--- src/rtl/ro_pair_sequencer.sv ---
// ro_pair_sequencer: steps two 16:1 RO muxes through NUM_BITS pairs, counts edges per window, emits one response bit per pair
// Ports: clk/rst_n (async active-low), start+seed (challenge request, accepted in IDLE),
//   mux_a_out/mux_b_out (asynchronous RO mux outputs), sel_a/sel_b (mux selects),
//   busy, done (one-cycle pulse), resp (bit i = pair i).
// Optional: define PUF_TIE_FLAG_EN to add tie_mask (bit i set when pair i counted equal).
module ro_pair_sequencer #(
  parameter int NUM_BITS = 8,
  parameter int SETTLE   = 16,
  parameter int WINDOW   = 1024,
  parameter int CNT_W    = 16
) (
  input  logic                clk,
  input  logic                rst_n,
  input  logic                start,
  input  logic [3:0]          seed,
  input  logic                mux_a_out,
  input  logic                mux_b_out,
  output logic [3:0]          sel_a,
  output logic [3:0]          sel_b,
  output logic                busy,
  output logic                done,
  output logic [NUM_BITS-1:0] resp
`ifdef PUF_TIE_FLAG_EN
  ,
  output logic [NUM_BITS-1:0] tie_mask
`endif
);
  localparam int TW = $clog2(SETTLE + WINDOW + 1);
  typedef enum logic [2:0] {S_IDLE, S_SETTLE, S_COUNT, S_COMPARE, S_DONE} state_t;
  state_t state, state_n;
  logic [TW-1:0] timer;
  logic [3:0] seed_q, idx, sel_base;
  logic [2:0] sync_a, sync_b;
  logic [CNT_W-1:0] cnt_a, cnt_b;
  logic rise_a, rise_b, last, accept, timer_zero;
  // bits [1:0] are the synchronizer, bit [2] holds the previous synchronized value
  assign rise_a = sync_a[1] & ~sync_a[2];
  assign rise_b = sync_b[1] & ~sync_b[2];
  assign last = idx == 4'(NUM_BITS - 1);
  assign accept = state == S_IDLE && start;
  assign timer_zero = timer == '0;
  // select base for the next pair: seed + 2*(idx+1), 4-bit wrap
  assign sel_base = seed_q + {idx[2:0] + 3'd1, 1'b0};
  always_ff @(posedge clk or negedge rst_n)
    if (!rst_n) state <= S_IDLE;
    else state <= state_n;
  always_comb begin
    state_n = state;
    case (state)
      S_IDLE:    state_n = start ? S_SETTLE : S_IDLE;
      S_SETTLE:  state_n = timer_zero ? S_COUNT : S_SETTLE;
      S_COUNT:   state_n = timer_zero ? S_COMPARE : S_COUNT;
      S_COMPARE: state_n = last ? S_DONE : S_SETTLE;
      default:   state_n = S_IDLE;
    endcase
  end
  always_comb begin
    busy = state == S_SETTLE || state == S_COUNT || state == S_COMPARE;
    done = state == S_DONE;
  end
  always_ff @(posedge clk or negedge rst_n) begin
    if (!rst_n) begin
      sync_a <= '0;
      sync_b <= '0;
      cnt_a  <= '0;
      cnt_b  <= '0;
      timer  <= '0;
      seed_q <= '0;
      idx    <= '0;
      sel_a  <= '0;
      sel_b  <= '0;
      resp   <= '0;
`ifdef PUF_TIE_FLAG_EN
      tie_mask <= '0;
`endif
    end else begin
      sync_a <= {sync_a[1:0], mux_a_out};
      sync_b <= {sync_b[1:0], mux_b_out};
      // counters only run inside the window and saturate at all-ones
      cnt_a <= state == S_COUNT ? cnt_a + CNT_W'(rise_a & ~&cnt_a) : '0;
      cnt_b <= state == S_COUNT ? cnt_b + CNT_W'(rise_b & ~&cnt_b) : '0;
      timer <= (accept || (state == S_COMPARE && !last)) ? TW'(SETTLE - 1) :
               (state == S_SETTLE && timer_zero) ? TW'(WINDOW - 1) :
               timer - TW'(!timer_zero);
      if (accept) begin
        seed_q <= seed;
        idx    <= '0;
        resp   <= '0;
        sel_a  <= seed;
        sel_b  <= seed + 4'd1;
`ifdef PUF_TIE_FLAG_EN
        tie_mask <= '0;
`endif
      end
      if (state == S_COMPARE) begin
        resp <= resp | (NUM_BITS'(cnt_a > cnt_b) << idx);
`ifdef PUF_TIE_FLAG_EN
        tie_mask <= tie_mask | (NUM_BITS'(cnt_a == cnt_b) << idx);
`endif
        if (!last) begin
          idx   <= idx + 4'd1;
          sel_a <= sel_base;
          sel_b <= sel_base + 4'd1;
        end
      end
    end
  end
endmodule

--- config.mk ---
export PLATFORM = asap7
export DESIGN_NAME = ro_pair_sequencer
export DESIGN_NICKNAME = d
export VERILOG_FILES = /design/src/rtl/ro_pair_sequencer.sv
export SDC_FILE = /design/constraint.sdc
export NUM_CORES = 1
export LEC_CHECK = 0
export ABC_AREA = 1
export BUFFER_PORTS_ARGS = -buffer_cell BUFx2_ASAP7_75t_R
export CAP_MARGIN = 20
export CELL_PAD_IN_SITES_DETAIL_PLACEMENT = 1
export CELL_PAD_IN_SITES_GLOBAL_PLACEMENT = 1
export CORE_ASPECT_RATIO = 0.7
export CORE_MARGIN = 1
export CORE_UTILIZATION = 54
export CORNER = BC
export DETAILED_ROUTE_END_ITERATION = 12
export GPL_ROUTABILITY_DRIVEN = 0
export MAX_ROUTING_LAYER = M5
export PLACE_DENSITY_LB_ADDON = 0.1
export SLEW_MARGIN = 5
export SYNTH_ARGS = -nofsm -noshare
export SYNTH_HDL_FRONTEND = slang
export SYNTH_SLANG_ARGS = --single-unit
--- constraint.sdc ---
# times in ps, capacitances in fF
create_clock -name clk -period 350 [get_ports clk]
set_input_delay 35 -clock clk [delete_from_list [all_inputs] [get_ports clk]]
set_output_delay 35 -clock clk [all_outputs]
set_load 10 [all_outputs]
Word-level counts from Yosys, hierarchy flattened
Cells that the tools add are included.

word-level totals
  register bits = 76
  input port bits = 9
  output and inout port bits = 18
  logic and storage cells = 68

cells by class
  $add $sub $neg = 8
  magnitude comparators = 1
  equality and inequality tests = 5
  shifts and indexed selects = 1
  mux-type cells = 20
  bitwise gates (word level) = 7
  reduce and logical (&&, ||, !) cells = 15

operators by type and width
  operator                                             count
  two-way mux 4 bit                                    9
  adder 16 x 1 -> 16 bit                               2
  two-way mux 16 bit                                   2
  AND reduction 16 bit                                 2
  two-way mux 11 bit                                   2
  greater-than comparator 16 bit                       1
  two-way mux 8 bit                                    2
  adder 4 x 1 -> 4 bit, second input constant          3
  case mux 3 bit (4 select lines)                      1
  logical NOT 11 bit                                   1
  subtractor 11 x 1 -> 11 bit                          1
  OR 8 bit                                             1
  left shift 1 x 4 -> 8 bit                            1
  equality test 3 x 2 -> 1 bit, second input constant  2
  adder 4 bit                                          1
  AND 1 bit                                            4
  equality test 4 x 3 -> 1 bit, second input constant  1
  logical NOT 1 bit                                    4
  adder 3 x 1 -> 3 bit, second input constant          1
  equality test 3 x 1 -> 1 bit, second input constant  1
  equality test 3 bit, second input constant           1
  logical AND 1 bit                                    3
  logical NOT 3 bit                                    1
  logical OR 1 bit                                     3
  5 further kinds                                      7

Depth between registers and ports, before layout
Gate-level depths: netlist of run 1.

  depth after elaboration = 5
  mapped depth = 12
  mapped depth without buffers = 11

Worst setup path before layout of run 1
Ideal clock, no wire load.

  path kind = flip-flop to flip-flop
  start = register idx[0]
  end = register sel_b[3]
  setup time = 15.5 ps
  data arrival time = 213.2 ps
  required time = 334.5 ps
  setup slack = 121.2 ps
  stages on the path, launching flop included = 10
  buffers on the path = 0
  clock period less this slack = 228.8 ps
  cells stage by stage = DFFASRHQNx1 NOR2x1 NOR2x1 FAx1 XNOR2x2 XOR2x2 INVx1 XOR2x2 NOR2x1 OAI22x1

between the ends
  word-level cells in the longest chain between the ends = 5
  elaborated cells between the ends (all ways) = 6
  classes of those cells = add/sub (3); eq/ne (1); mux (2)

ends and longest elaborated chain
  item                    RTL line  RTL
  from (decl)             32        logic [3:0] seed_q, idx, sel_base;
  from (signal assigned)  101       idx <= idx + 4'd1;
  adder 3 x 1 -> 3 bit    43        assign sel_base = seed_q + {idx[2:0] + 3'd1, 1'b0};
  adder 4 bit             43
  adder 4 x 1 -> 4 bit    103       sel_b <= sel_base + 4'd1;
  two-way mux 4 bit *     100       if (!last) begin
  two-way mux 4 bit *     95        if (state == S_COMPARE) begin
  to (signal assigned)    90        sel_b <= seed + 4'd1;
  to (signal assigned)    103
  to (decl)               19        output logic [3:0] sel_b,

Every way passes the cells marked *; elsewhere a longest branch is shown, timed or not.
A chain may end at the register's enable or synchronous reset.

Worst setup path after layout of run 1
  start = register cnt_b[3]
  end = register cnt_b[10]

between the ends
  word-level cells in the longest chain between the ends = 5

ends and longest elaborated chain
  item                      RTL line  RTL
  from (decl)               34        logic [CNT_W-1:0] cnt_a, cnt_b;
  from (signal assigned)    81        cnt_b <= state == S_COUNT ? cnt_b + CNT_W'(rise_b & ~&cnt_b) : '0;
  AND reduction 16 bit      81
  logical NOT 1 bit         81
  AND 1 bit                 81
  adder 16 x 1 -> 16 bit *  81
  two-way mux 16 bit *      81

Marks and branches as above.

==> results.yml, run 1 <==
grt:
  grt-ovfl-total: 0
  grt_pass1_wl_mm: 2.175
  track_usage_pct: 12.14
  grt_pass1_vias: 4290
  grt_max_degree: 41
drt:
  dr_wl_m3_um: 602
  wl_m4_um: 84
  drt_pass1_iterations: 4
  antenna_left: 0
  drt-m2-wl_um: 583
  post-route-drc-count: 0
  drt_iter0_markers: 116
  drt-wirelength-per-cell_um: 1.888
  vias_per_cell: 6.631
  wl_mm: 1.293
  vias: 4542
critical_path:
  slowest_delay_ps: 60
  cp_max_fo: 6
  crit_chain: "NOR2x1 > NAND2x2 > NOR2x1 > AOI21x1 > NAND2x2 > INVx4 > NAND2x2 > NOR3x2 > NAND2x2 > AND3x2"
  crit_required_ps: 384
  cp_slowest_cell: "DFFASRHQNx1"
  critPathKind: "flop to flop"
  crit_top_cell: "NAND2x2"
  startpoint: "cnt_b[3]"
  crit_path_end_kind: "flop"
  arrival_ps: 283
  reg2reg_from: "cnt_b[3]"
  start_kind: "flop"
power_and_ir_drop:
  fin_total_pwr_mw: 1.017
  p_leak_nw: 37.08
  power_density_nw_per_um2: 13140
  irDropWorstVdd_uv: 5280
timing:
  rsz0062_at_grt: "no"
  fmax_mhz: 4021
  clock_skew_ps: 3.419
  setup_violations: 0
  setup_tns_ps: 0
  min_period_ps: 248.7
  tightest_slew_ps: 145.4
  period_share_pct: 71.05
  slew_viol_final: 0
  hold_viol: 0
  slew_headroom_pct: 54.56
floorplan:
  num_rows: 34
  die_area_um2: 178.4
  pin_count: 27
  core_area_um2: 123.9
  die_h_um: 11.48
  dieWidth_um: 15.54
  initial_core_util_pct: 55.94
place:
  dp_cells: 664
  dp_hpwl_um: 991.1
  numPortBuffers: 26
  placed_cell_area_um2: 75.41
clock_tree:
  clk_latency_ps: 48
  ctsLongestPathBuffers: 2
  tritoncts: "done"
  clock-root-buffer: "BUFx4"
  cts.sinks: 76
  ctsResizeCount: 0
  path_clk_slew_ps: 18
  cts.htree.levels: 3
  cts_buffers: 9
yosys:
  synth_cell_type_count: 41
  syn-cell-area_um2: 69.33
  netlist.area_leader.share_pct: 41.56
  synthCells: 506
  yosys.area.top_type: "DFFASRHQNx1"
  yosys_warnings: 1
  yosys_most_used_dff: "DFFASRHQNx1"
  syn_avg_cell_area_um2: 0.1370
  ys_async_sr_fraction_pct: 100.0
  synth.ff_latch_count: 76
  synth_seq_area_share_pct: 41.56
  yosys-top-cells-area: "DFFASRHQNx1 (42%), NOR2x1 (7.4%), NAND2x1 (6.7%)"
cells_and_area:
  utilization_pct: 62.45
  postLayoutCellArea_um2: 77.39
  fill_cells: 963
  drive_gt1_share_pct: 23.82
  finalNonFillerCells: 685
  antennaDiodeCount: 0
  finalNetCount: 622
  syn_to_final_growth_pct: 11.63
flow_run:
  cap_viol_max_count: 0
status:
  status: "completed"
worst_hold_path:
  hold_class: "input pin to asynchronous set/reset pin"
critical path: cells and delay by family, from the launching register on:
kind	cells	cell delay (ps)
flops	1	60
simple gates	8	139
compound gates	1	21
buf+inv	1	8
cells by family (layout without fill, tap and decap cells):
kind of cell / after synthesis / after routing / synth area share (%)
other: 1 / 76 / 0.06309
and+or+nand+nor: 198 / 198 / 28.54
adders and majority gates: 6 / 6 / 1.241
xor gates and xnor gates: 23 / 23 / 5.321
DFF: 76 / 76 / 41.56
AOI/OAI and AO/OA: 97 / 97 / 15.58
buffers and inverters: 105 / 141 / 7.697
metrics by stage:
step / hold slack (ps) / setup slack [ps]
global placement: 31.03 / 108.7
global route: 6.134 / 91.68
finish: 7.172 / 101.3
detailed placement: 31.39 / 106.1
CTS: 0.4660 / 102.1
floorplan: 18.10 / 121.2
report_power, final:
part / total (mW) / switching [mW] / internal (mW)
Sequential: 0.350 / 0.0455 / 0.304
Clock: 0.214 / 0.118 / 0.0967
Combinational: 0.453 / 0.265 / 0.188
layout make-up:
type / instances / area (µm²) / share of cell area (%)
inverters: 92 / 4.082 / 5.275
repair buffers: 33 / 2.435 / 3.146
tie cells: 76 / 3.324 / 4.295
clock inverters: 3 / 0.2479 / 0.3203
clock buffers: 13 / 1.371 / 1.771
well taps: 68 / 1.983 / 2.562
flip-flops and latches: 76 / 28.81 / 37.23
multi-input cells: 324 / 35.14 / 45.40
sequential cells by signal, indices dropped and copies added (netlist names):
signal and cells:
sel_b 4, sel_a 4, cnt_a 16, state 3, idx 4, timer 11, cnt_b 16, seed_q 4
sync_b 3, sync_a 3, resp 8
Yosys cell counts, types with 2 or more instances:
cell / count
AND2x2: 17
AND3x1: 21
AND4x1: 5
AO21x1: 19
AO221x1: 5
AO22x1: 3
AO32x1: 2
AOI211x1: 2
AOI21x1: 24
BUFx2: 6
BUFx3: 3
BUFx6f: 3
DFFASRHQNx1: 76
INVx1: 90
MAJx2: 5
NAND2x1: 53
NAND2x2: 7
NAND3x1: 9
NOR2x1: 59
NOR2x2: 9
NOR3x1: 3
OA211x2: 3
OA21x2: 22
OAI21x1: 15
OR2x2: 6
OR5x1: 3
XNOR2x2: 8
XOR2x2: 15
what timing repair did:
action | 4_1_cts | 5_1_grt
hold buffers | 4 | 1
setup buffers | 0 | 0
endpoints found under the hold margin | 2 | 1
final timing paths:
path                             endpoint  cells past startpoint  slack (ps)
worst max-delay path            cnt_b[10]                     10         101
max in group asynchronous         resp[1]                      2         253
worst min register to register  sync_b[1]                      1          29
worst max register to register  cnt_b[10]                     10         101
worst min-delay path             cnt_a[9]                      1           7
min in group clk                sync_a[0]                      3           9
metal layers:
layer  vias to the layer above  share of wire [%]  GRT usage (%)
M1                        1733                  -              -
M2                        2609                 45          24.86
M3                         173                 47          17.06
M4                          27                6.5          2.263
M5                           0                1.7          1.649
M6                           0                  0              -
M7                           -                  0              -
layout by cell type (no fill, tap or decap), types with 15 or more instances in the layout:
| master | Yosys | layout |
|---|---|---|
| AND2x2 | 17 | 17 |
| AND3x1 | 21 | 21 |
| AO21x1 | 19 | 19 |
| AOI21x1 | 24 | 24 |
| BUFx2 | 6 | 34 |
| DFFASRHQNx1 | 76 | 76 |
| INVx1 | 90 | 90 |
| NAND2x1 | 53 | 53 |
| NOR2x1 | 59 | 59 |
| OA21x2 | 22 | 22 |
| OAI21x1 | 15 | 15 |
| TIEHIx1 | 1 | 76 |
| XOR2x2 | 15 | 15 |
Note: power is estimated with default switching activity, not from simulation.
==> run 2, diff against run 1 <==
--- a/config.mk
+++ b/config.mk
@@ -5,14 +5,14 @@
 export SDC_FILE = /design/constraint.sdc
 export NUM_CORES = 1
 export LEC_CHECK = 0
-export ABC_AREA = 1
+export ABC_AREA = 0
 export BUFFER_PORTS_ARGS = -buffer_cell BUFx2_ASAP7_75t_R
 export CAP_MARGIN = 20
 export CELL_PAD_IN_SITES_DETAIL_PLACEMENT = 1
 export CELL_PAD_IN_SITES_GLOBAL_PLACEMENT = 1
 export CORE_ASPECT_RATIO = 0.7
 export CORE_MARGIN = 1
-export CORE_UTILIZATION = 54
+export CORE_UTILIZATION = 45
 export CORNER = BC
 export DETAILED_ROUTE_END_ITERATION = 12
 export GPL_ROUTABILITY_DRIVEN = 0
==> constraint.sdc (replaced) <==
# times in ps, capacitances in fF
create_clock -name clk -period 210 [get_ports clk]
set_input_delay 21 -clock clk [delete_from_list [all_inputs] [get_ports clk]]
set_output_delay 21 -clock clk [all_outputs]
set_load 10 [all_outputs]
==> run 2 against run 1 <==
The run now ends with negative setup slack unresolved. Final cell count increased by 2.9%. First-iteration DRC count decreased by 8.6%. Register-to-register slack got worse by 110 ps. Worst setup slack got worse by 110 ps. Utilization decreased by 4.4 points. Area after synthesis decreased by 7.4%. Count of clock-buffer cells in the layout decreased by 1. Critical endpoint is now cnt_a[15].
==> results.yml, run 2 <==
place:
  dp_cells: 664
  numPortBuffers: 26
  dp_hpwl_mm: 1.026
  placed_cell_area_um2: 76.46
  pre_cts_ws_ps: -4.041
drt:
  wl_mm: 1.355
  drt_iter0_markers: 106
  antenna_left: 0
  vias_per_cell: 6.722
  drt-wirelength-per-cell_um: 1.922
  drt_pass1_iterations: 3
  vias: 4739
  post-route-drc-count: 0
yosys:
  syn-cell-area_um2: 64.21
  yosysMostFrequentCell: "DFFASRHQNx1"
  synth_cell_type_count: 43
  ys_top_cells_by_count: "DFFASRHQNx1 (76), INVx1 (65), AND3x1 (29)"
  syn_avg_cell_area_um2: 0.1463
  ys_async_sr_fraction_pct: 100.0
  synth_seq_area_share_pct: 44.87
  synth.ff_latch_count: 76
  yosys_most_used_dff: "DFFASRHQNx1"
  synthCells: 439
  yosys_warnings: 1
  yosys-top-cells-area: "DFFASRHQNx1 (45%), XNOR2x2 (6.5%), INVx1 (4.4%)"
  netlist.area_leader.share_pct: 44.87
  yosys.area.top_type: "DFFASRHQNx1"
cells_and_area:
  finalNonFillerCells: 705
  antennaDiodeCount: 0
  syn_to_final_growth_pct: 24.80
  final_cell_mix: "BUFx3 (79), DFFASRHQNx1 (76), TIEHIx1 (76), INVx1 (64), BUFx2 (41)"
  mostFrequentLayoutCell: "BUFx3"
  drive_gt1_share_pct: 39.02
  top_regs: "cnt_a (16), cnt_b (16), timer (11)"
  utilization_pct: 58.05
  postLayoutCellArea_um2: 80.13
  finalNetCount: 639
clock_tree:
  cts.htree.levels: 3
  tritoncts: "done"
  clock-root-buffer: "BUFx4"
  path_clk_slew_ps: 19
  cts_buffers: 9
  ctsLongestPathBuffers: 2
  clk_latency_ps: 47
  cts.sinks: 76
timing:
  clock_skew_ps: 3.273
  period_share_pct: 103.4
  fin_ws_ps: -7.129
  slew_viol_final: 0
  hold_viol: 0
  rsz0062_at_grt: "yes"
  tightest_slew_ps: 110.5
  setup_violations: 15
  fmax_mhz: 4606
  slew_headroom_pct: 65.48
  min_period_ps: 217.1
power_and_ir_drop:
  irDropWorstVdd_uv: 4326
  fin_total_pwr_mw: 0.7468
  power_density_nw_per_um2: 9320
  p_leak_nw: 50.90
grt:
  grt_pass1_vias: 4506
  grt_pass1_wl_mm: 2.195
  track_usage_pct: 11.22
  grt-ovfl-total: 0
  grt_max_degree: 33
critical_path:
  reg2reg_from: "cnt_a[2]"
  start_kind: "flop"
  crit_path_end_kind: "flop"
  crit_required_ps: 243
  r2r_cells: 6
  rrSetupSlack_ps: -7
  r2r-end: "cnt_a[15]"
  critPathKind: "flop to flop"
  arrival_ps: 250
  cp_max_fo: 4
floorplan:
  initial_core_util_pct: 46.51
  num_rows: 36
  core_area_um2: 138.0
  die_area_um2: 195.2
  pin_count: 27
  die_h_um: 11.99
  dieWidth_um: 16.28
status:
  violations: "negative setup slack"
  status: "finished with violations"
worst_hold_path:
  hold_start: "seed[2]"
  whs_path_depth: 4
  whs_endpoint: "seed_q[2]"
  hold_class: "input pin to flop"
flow_run:
  cap_viol_max_count: 0
## run 2: changes by cell type after synthesis, moves of 9 or more
cell     change
OR3x1       +18
AOI21x1     -16
BUFx2        +9
NAND2x1     -39
OR4x1       +11
XNOR2x2     +18
INVx1       -25
AO32x1       +9
NOR2x1      -44
NOR2x2       -9
## run 2: worst max path at each step
stage / start / end / slack [ps] / cells past startpoint
after floorplan: cnt_a[2] / cnt_a[15] / -18 / 6
after global placement: cnt_a[7] / cnt_a[15] / -3 / 6
after detailed placement: cnt_a[7] / cnt_a[15] / -4 / 6
after CTS: cnt_a[0] / cnt_a[15] / -6 / 6
after global routing: cnt_b[7] / resp[2] / -12 / 7
final: cnt_a[2] / cnt_a[15] / -7 / 6
## run 2: cells by family after synthesis
group	Yosys count	synth area share, %
simple gates	144	21.07
compound gates	95	17.28
buf+inv	83	6.676
flops	76	44.87
xor+xnor	38	9.514
fa+ha+maj	2	0.5223
other cells	1	0.06812
## run 2: through the flow
step                hold WS [ps]  setup TNS, ps
detailed placement         22.20         -29.99
global route               2.908         -152.8
finish                     4.288         -59.14
global placement           22.08         -3.117
floorplan                  4.097         -129.2
CTS                       0.5980         -35.89
## run 2: worst max-delay path, cell delays in order, from the launching register on
cell and delay, ps:
DFFASRHQNx1 45, OR4x1 31, OR5x1 35, OR3x2 26, OR3x2 30, OR3x1 26, AOI21x1 9
## run 2: routing by layer
metal,vias up,wire length (µm),global-route usage [%]
M5,0,19,1.641
M3,226,626,15.81
M1,1804,-,-
M7,-,0,-
M4,24,101,2.254
M6,0,0,-
M2,2685,608,22.62
## run 2: timing repair
item | CTS | global route
gates resized for setup | 0 | 2
endpoints found under the setup margin | 20 | 34
hold buffers | 11 | 2
endpoints found under the hold margin | 36 | 7
setup buffers | 4 | 9
pin swaps | 9 | 13
## run 2: cell type report
type	count	area (µm²)
Multi-Input combinational cell	279	31.14
Clock inverter	3	0.2624
Fill cell	1009	57.91
Clock buffer	12	1.298
Sequential cell	76	28.81
Timing Repair Buffer	122	10.34
Tie cell	76	3.324
Inverter	65	2.858
Tap cell	72	2.100
## run 2: report_power, final
| part | internal [mW] | leakage [nW] | switching (mW) |
|---|---|---|---|
| clock | 0.156 | 1.20 | 0.200 |
| combinational | 0.0156 | 41.5 | 0.0323 |
| sequential | 0.341 | 8.16 | 0.00211 |
| total | 0.513 | 50.9 | 0.234 |
==> run 3, diff against run 2 <==
--- a/config.mk
+++ b/config.mk
@@ -5,7 +5,7 @@
 export SDC_FILE = /design/constraint.sdc
 export NUM_CORES = 1
 export LEC_CHECK = 0
-export ABC_AREA = 0
+export ABC_AREA = 1
 export BUFFER_PORTS_ARGS = -buffer_cell BUFx2_ASAP7_75t_R
 export CAP_MARGIN = 20
 export CELL_PAD_IN_SITES_DETAIL_PLACEMENT = 1
==> run 3 against run 2 <==
The run still ends with negative setup slack unresolved. Clock skew is essentially flat. Sequential share of layout area shrank 3.6 points. Combinational power rose to 19 times the previous value. Design area rose by 11%. Critical path depth increased by 3. Final cell count grew 14%. Sequential cell count is the same.
==> results.yml, run 3 (same netlist as run 1, synthesis figures left out) <==
status:
  status: "finished with violations"
  violations: "negative setup slack"
cells_and_area:
  antennaDiodeCount: 0
  top_regs: "cnt_a (16), cnt_b (16), timer (11)"
  final_cell_mix: "BUFx3 (99), INVx1 (85), DFFASRHQNx1 (76), TIEHIx1 (76), NOR2x1 (54)"
  postLayoutCellArea_um2: 89.07
  mostFrequentLayoutCell: "BUFx3"
  syn_to_final_growth_pct: 28.48
  drive_gt1_share_pct: 38.08
  finalNetCount: 736
clock_tree:
  cts_buffers: 9
  clock-root-buffer: "BUFx4"
  clk_latency_ps: 48
  cts.sinks: 76
  cts.htree.levels: 3
  ctsLongestPathBuffers: 2
  path_clk_slew_ps: 19
  tritoncts: "done"
timing:
  fmax_mhz: 4489
  min_period_ps: 222.8
  tightest_slew_ps: 69.10
  period_share_pct: 106.1
  slew_headroom_pct: 78.41
  whs_ps: 5.382
  clock_skew_ps: 3.319
  setup_violations: 13
  fin_ws_ps: -12.77
  setup_tns_ps: -37.34
  hold_viol: 0
  rsz0062_at_grt: "yes"
  slew_viol_final: 0
critical_path:
  crit_required_ps: 246
  crit_path_end_kind: "flop"
  cp_max_fo: 5
  arrival_ps: 259
  critPathKind: "flop to flop"
  start_kind: "flop"
floorplan:
  dieWidth_um: 16.84
  die_area_um2: 208.5
  initial_core_util_pct: 45.67
  core_area_um2: 151.8
  die_h_um: 12.39
  pin_count: 27
  num_rows: 38
drt:
  drt-wirelength-per-cell_um: 1.792
  wl_mm: 1.444
  post-route-drc-count: 0
  wl_m4_um: 92
  drt_pass1_iterations: 4
  vias_per_cell: 6.169
  antenna_left: 0
  drt_iter0_markers: 70
  dr_wl_m3_um: 711
  vias: 4972
  drt-m2-wl_um: 611
place:
  placed_cell_area_um2: 82.62
  numPortBuffers: 26
  pre_cts_ws_ps: -13.57
  dp_hpwl_mm: 1.092
grt:
  grt_max_degree: 39
  grt_pass1_wl_mm: 2.343
  grt-ovfl-total: 0
  grt_pass1_vias: 4855
  track_usage_pct: 11.52
power_and_ir_drop:
  p_clk_share_pct: 19.5
  power_switching_mw: 0.7630
  irDropWorstVdd_uv: 11530
  p_leak_nw: 53.25
  power.internal_mw: 1.076
  power_density_nw_per_um2: 20650
  comb_power_share_pct: 49.5
  fin_total_pwr_mw: 1.839
  seqPwrFrac_pct: 31.0
  switching_share_pct: 41.49
flow_run:
  cap_viol_max_count: 0
worst_hold_path:
  hold_class: "input pin to flop"
[run 3: metal layers]
metal	GRT usage, %	part of all wire (%)	vias up
M7	-	0	-
M6	-	0	0
M5	2.048	2.0	0
M4	2.575	6.4	28
M3	17.48	49	164
M2	21.12	42	2822
M1	-	-	1958
[run 3: final timing paths]
kind	start	to	slack, ps	cells after the start
hold / removal	mux_a_out	sync_a[0]	5	4
setup / recovery	idx[0]	sel_b[3]	-13	9
max in group asynchronous	rst_n	timer[3]	171	4
setup reg to reg	idx[0]	sel_b[3]	-13	9
hold reg to reg	sync_a[0]	sync_a[1]	30	1
min in group asynchronous	rst_n	sel_a[2]	10	4
[run 3: what timing repair did]
action,4_1_cts,5_1_grt
setup endpoints to repair,18,36
setup buffers,14,15
hold buffers,14,0
pin swaps,28,15
endpoints found under the hold margin,21,0
resized for setup,10,17
[run 3: power by group through the flow]
stage / combinational, mW / clock (mW) / sequential [mW]
after floorplan: 0.659 / 0 / 0.582
after global placement: 0.845 / 0 / 0.581
after detailed placement: 0.858 / 0 / 0.583
after CTS: 0.875 / 0.367 / 0.572
after global routing: 0.954 / 0.382 / 0.575
final: 0.911 / 0.359 / 0.570
[run 3: final cells by class]
type,count,area (µm²)
timing repair buffer,147,12.71
clock buffer,10,1.152
inverter,92,4.199
sequential,76,28.81
tie,76,3.324
fill,1126,62.74
tap,76,2.216
multi-input combinational,324,36.22
clock inverter,5,0.4374
[run 3: per-stage QoR]
step	util (%)	std cells
global route	58.67	806
global placement	54.43	749
CTS	57.32	792
detailed placement	54.43	749
finish	58.67	806
floorplan	-	581
[run 3: critical path: stages (launching register included)]
cell and delay [ps]:
DFFASRHQNx1 55, NOR2x1 23, BUFx3 21, BUFx3 13, XOR2x2 24, XOR2x2 26
INVx2 6, XOR2x2 23, NOR2x1 8, OAI22x1 9
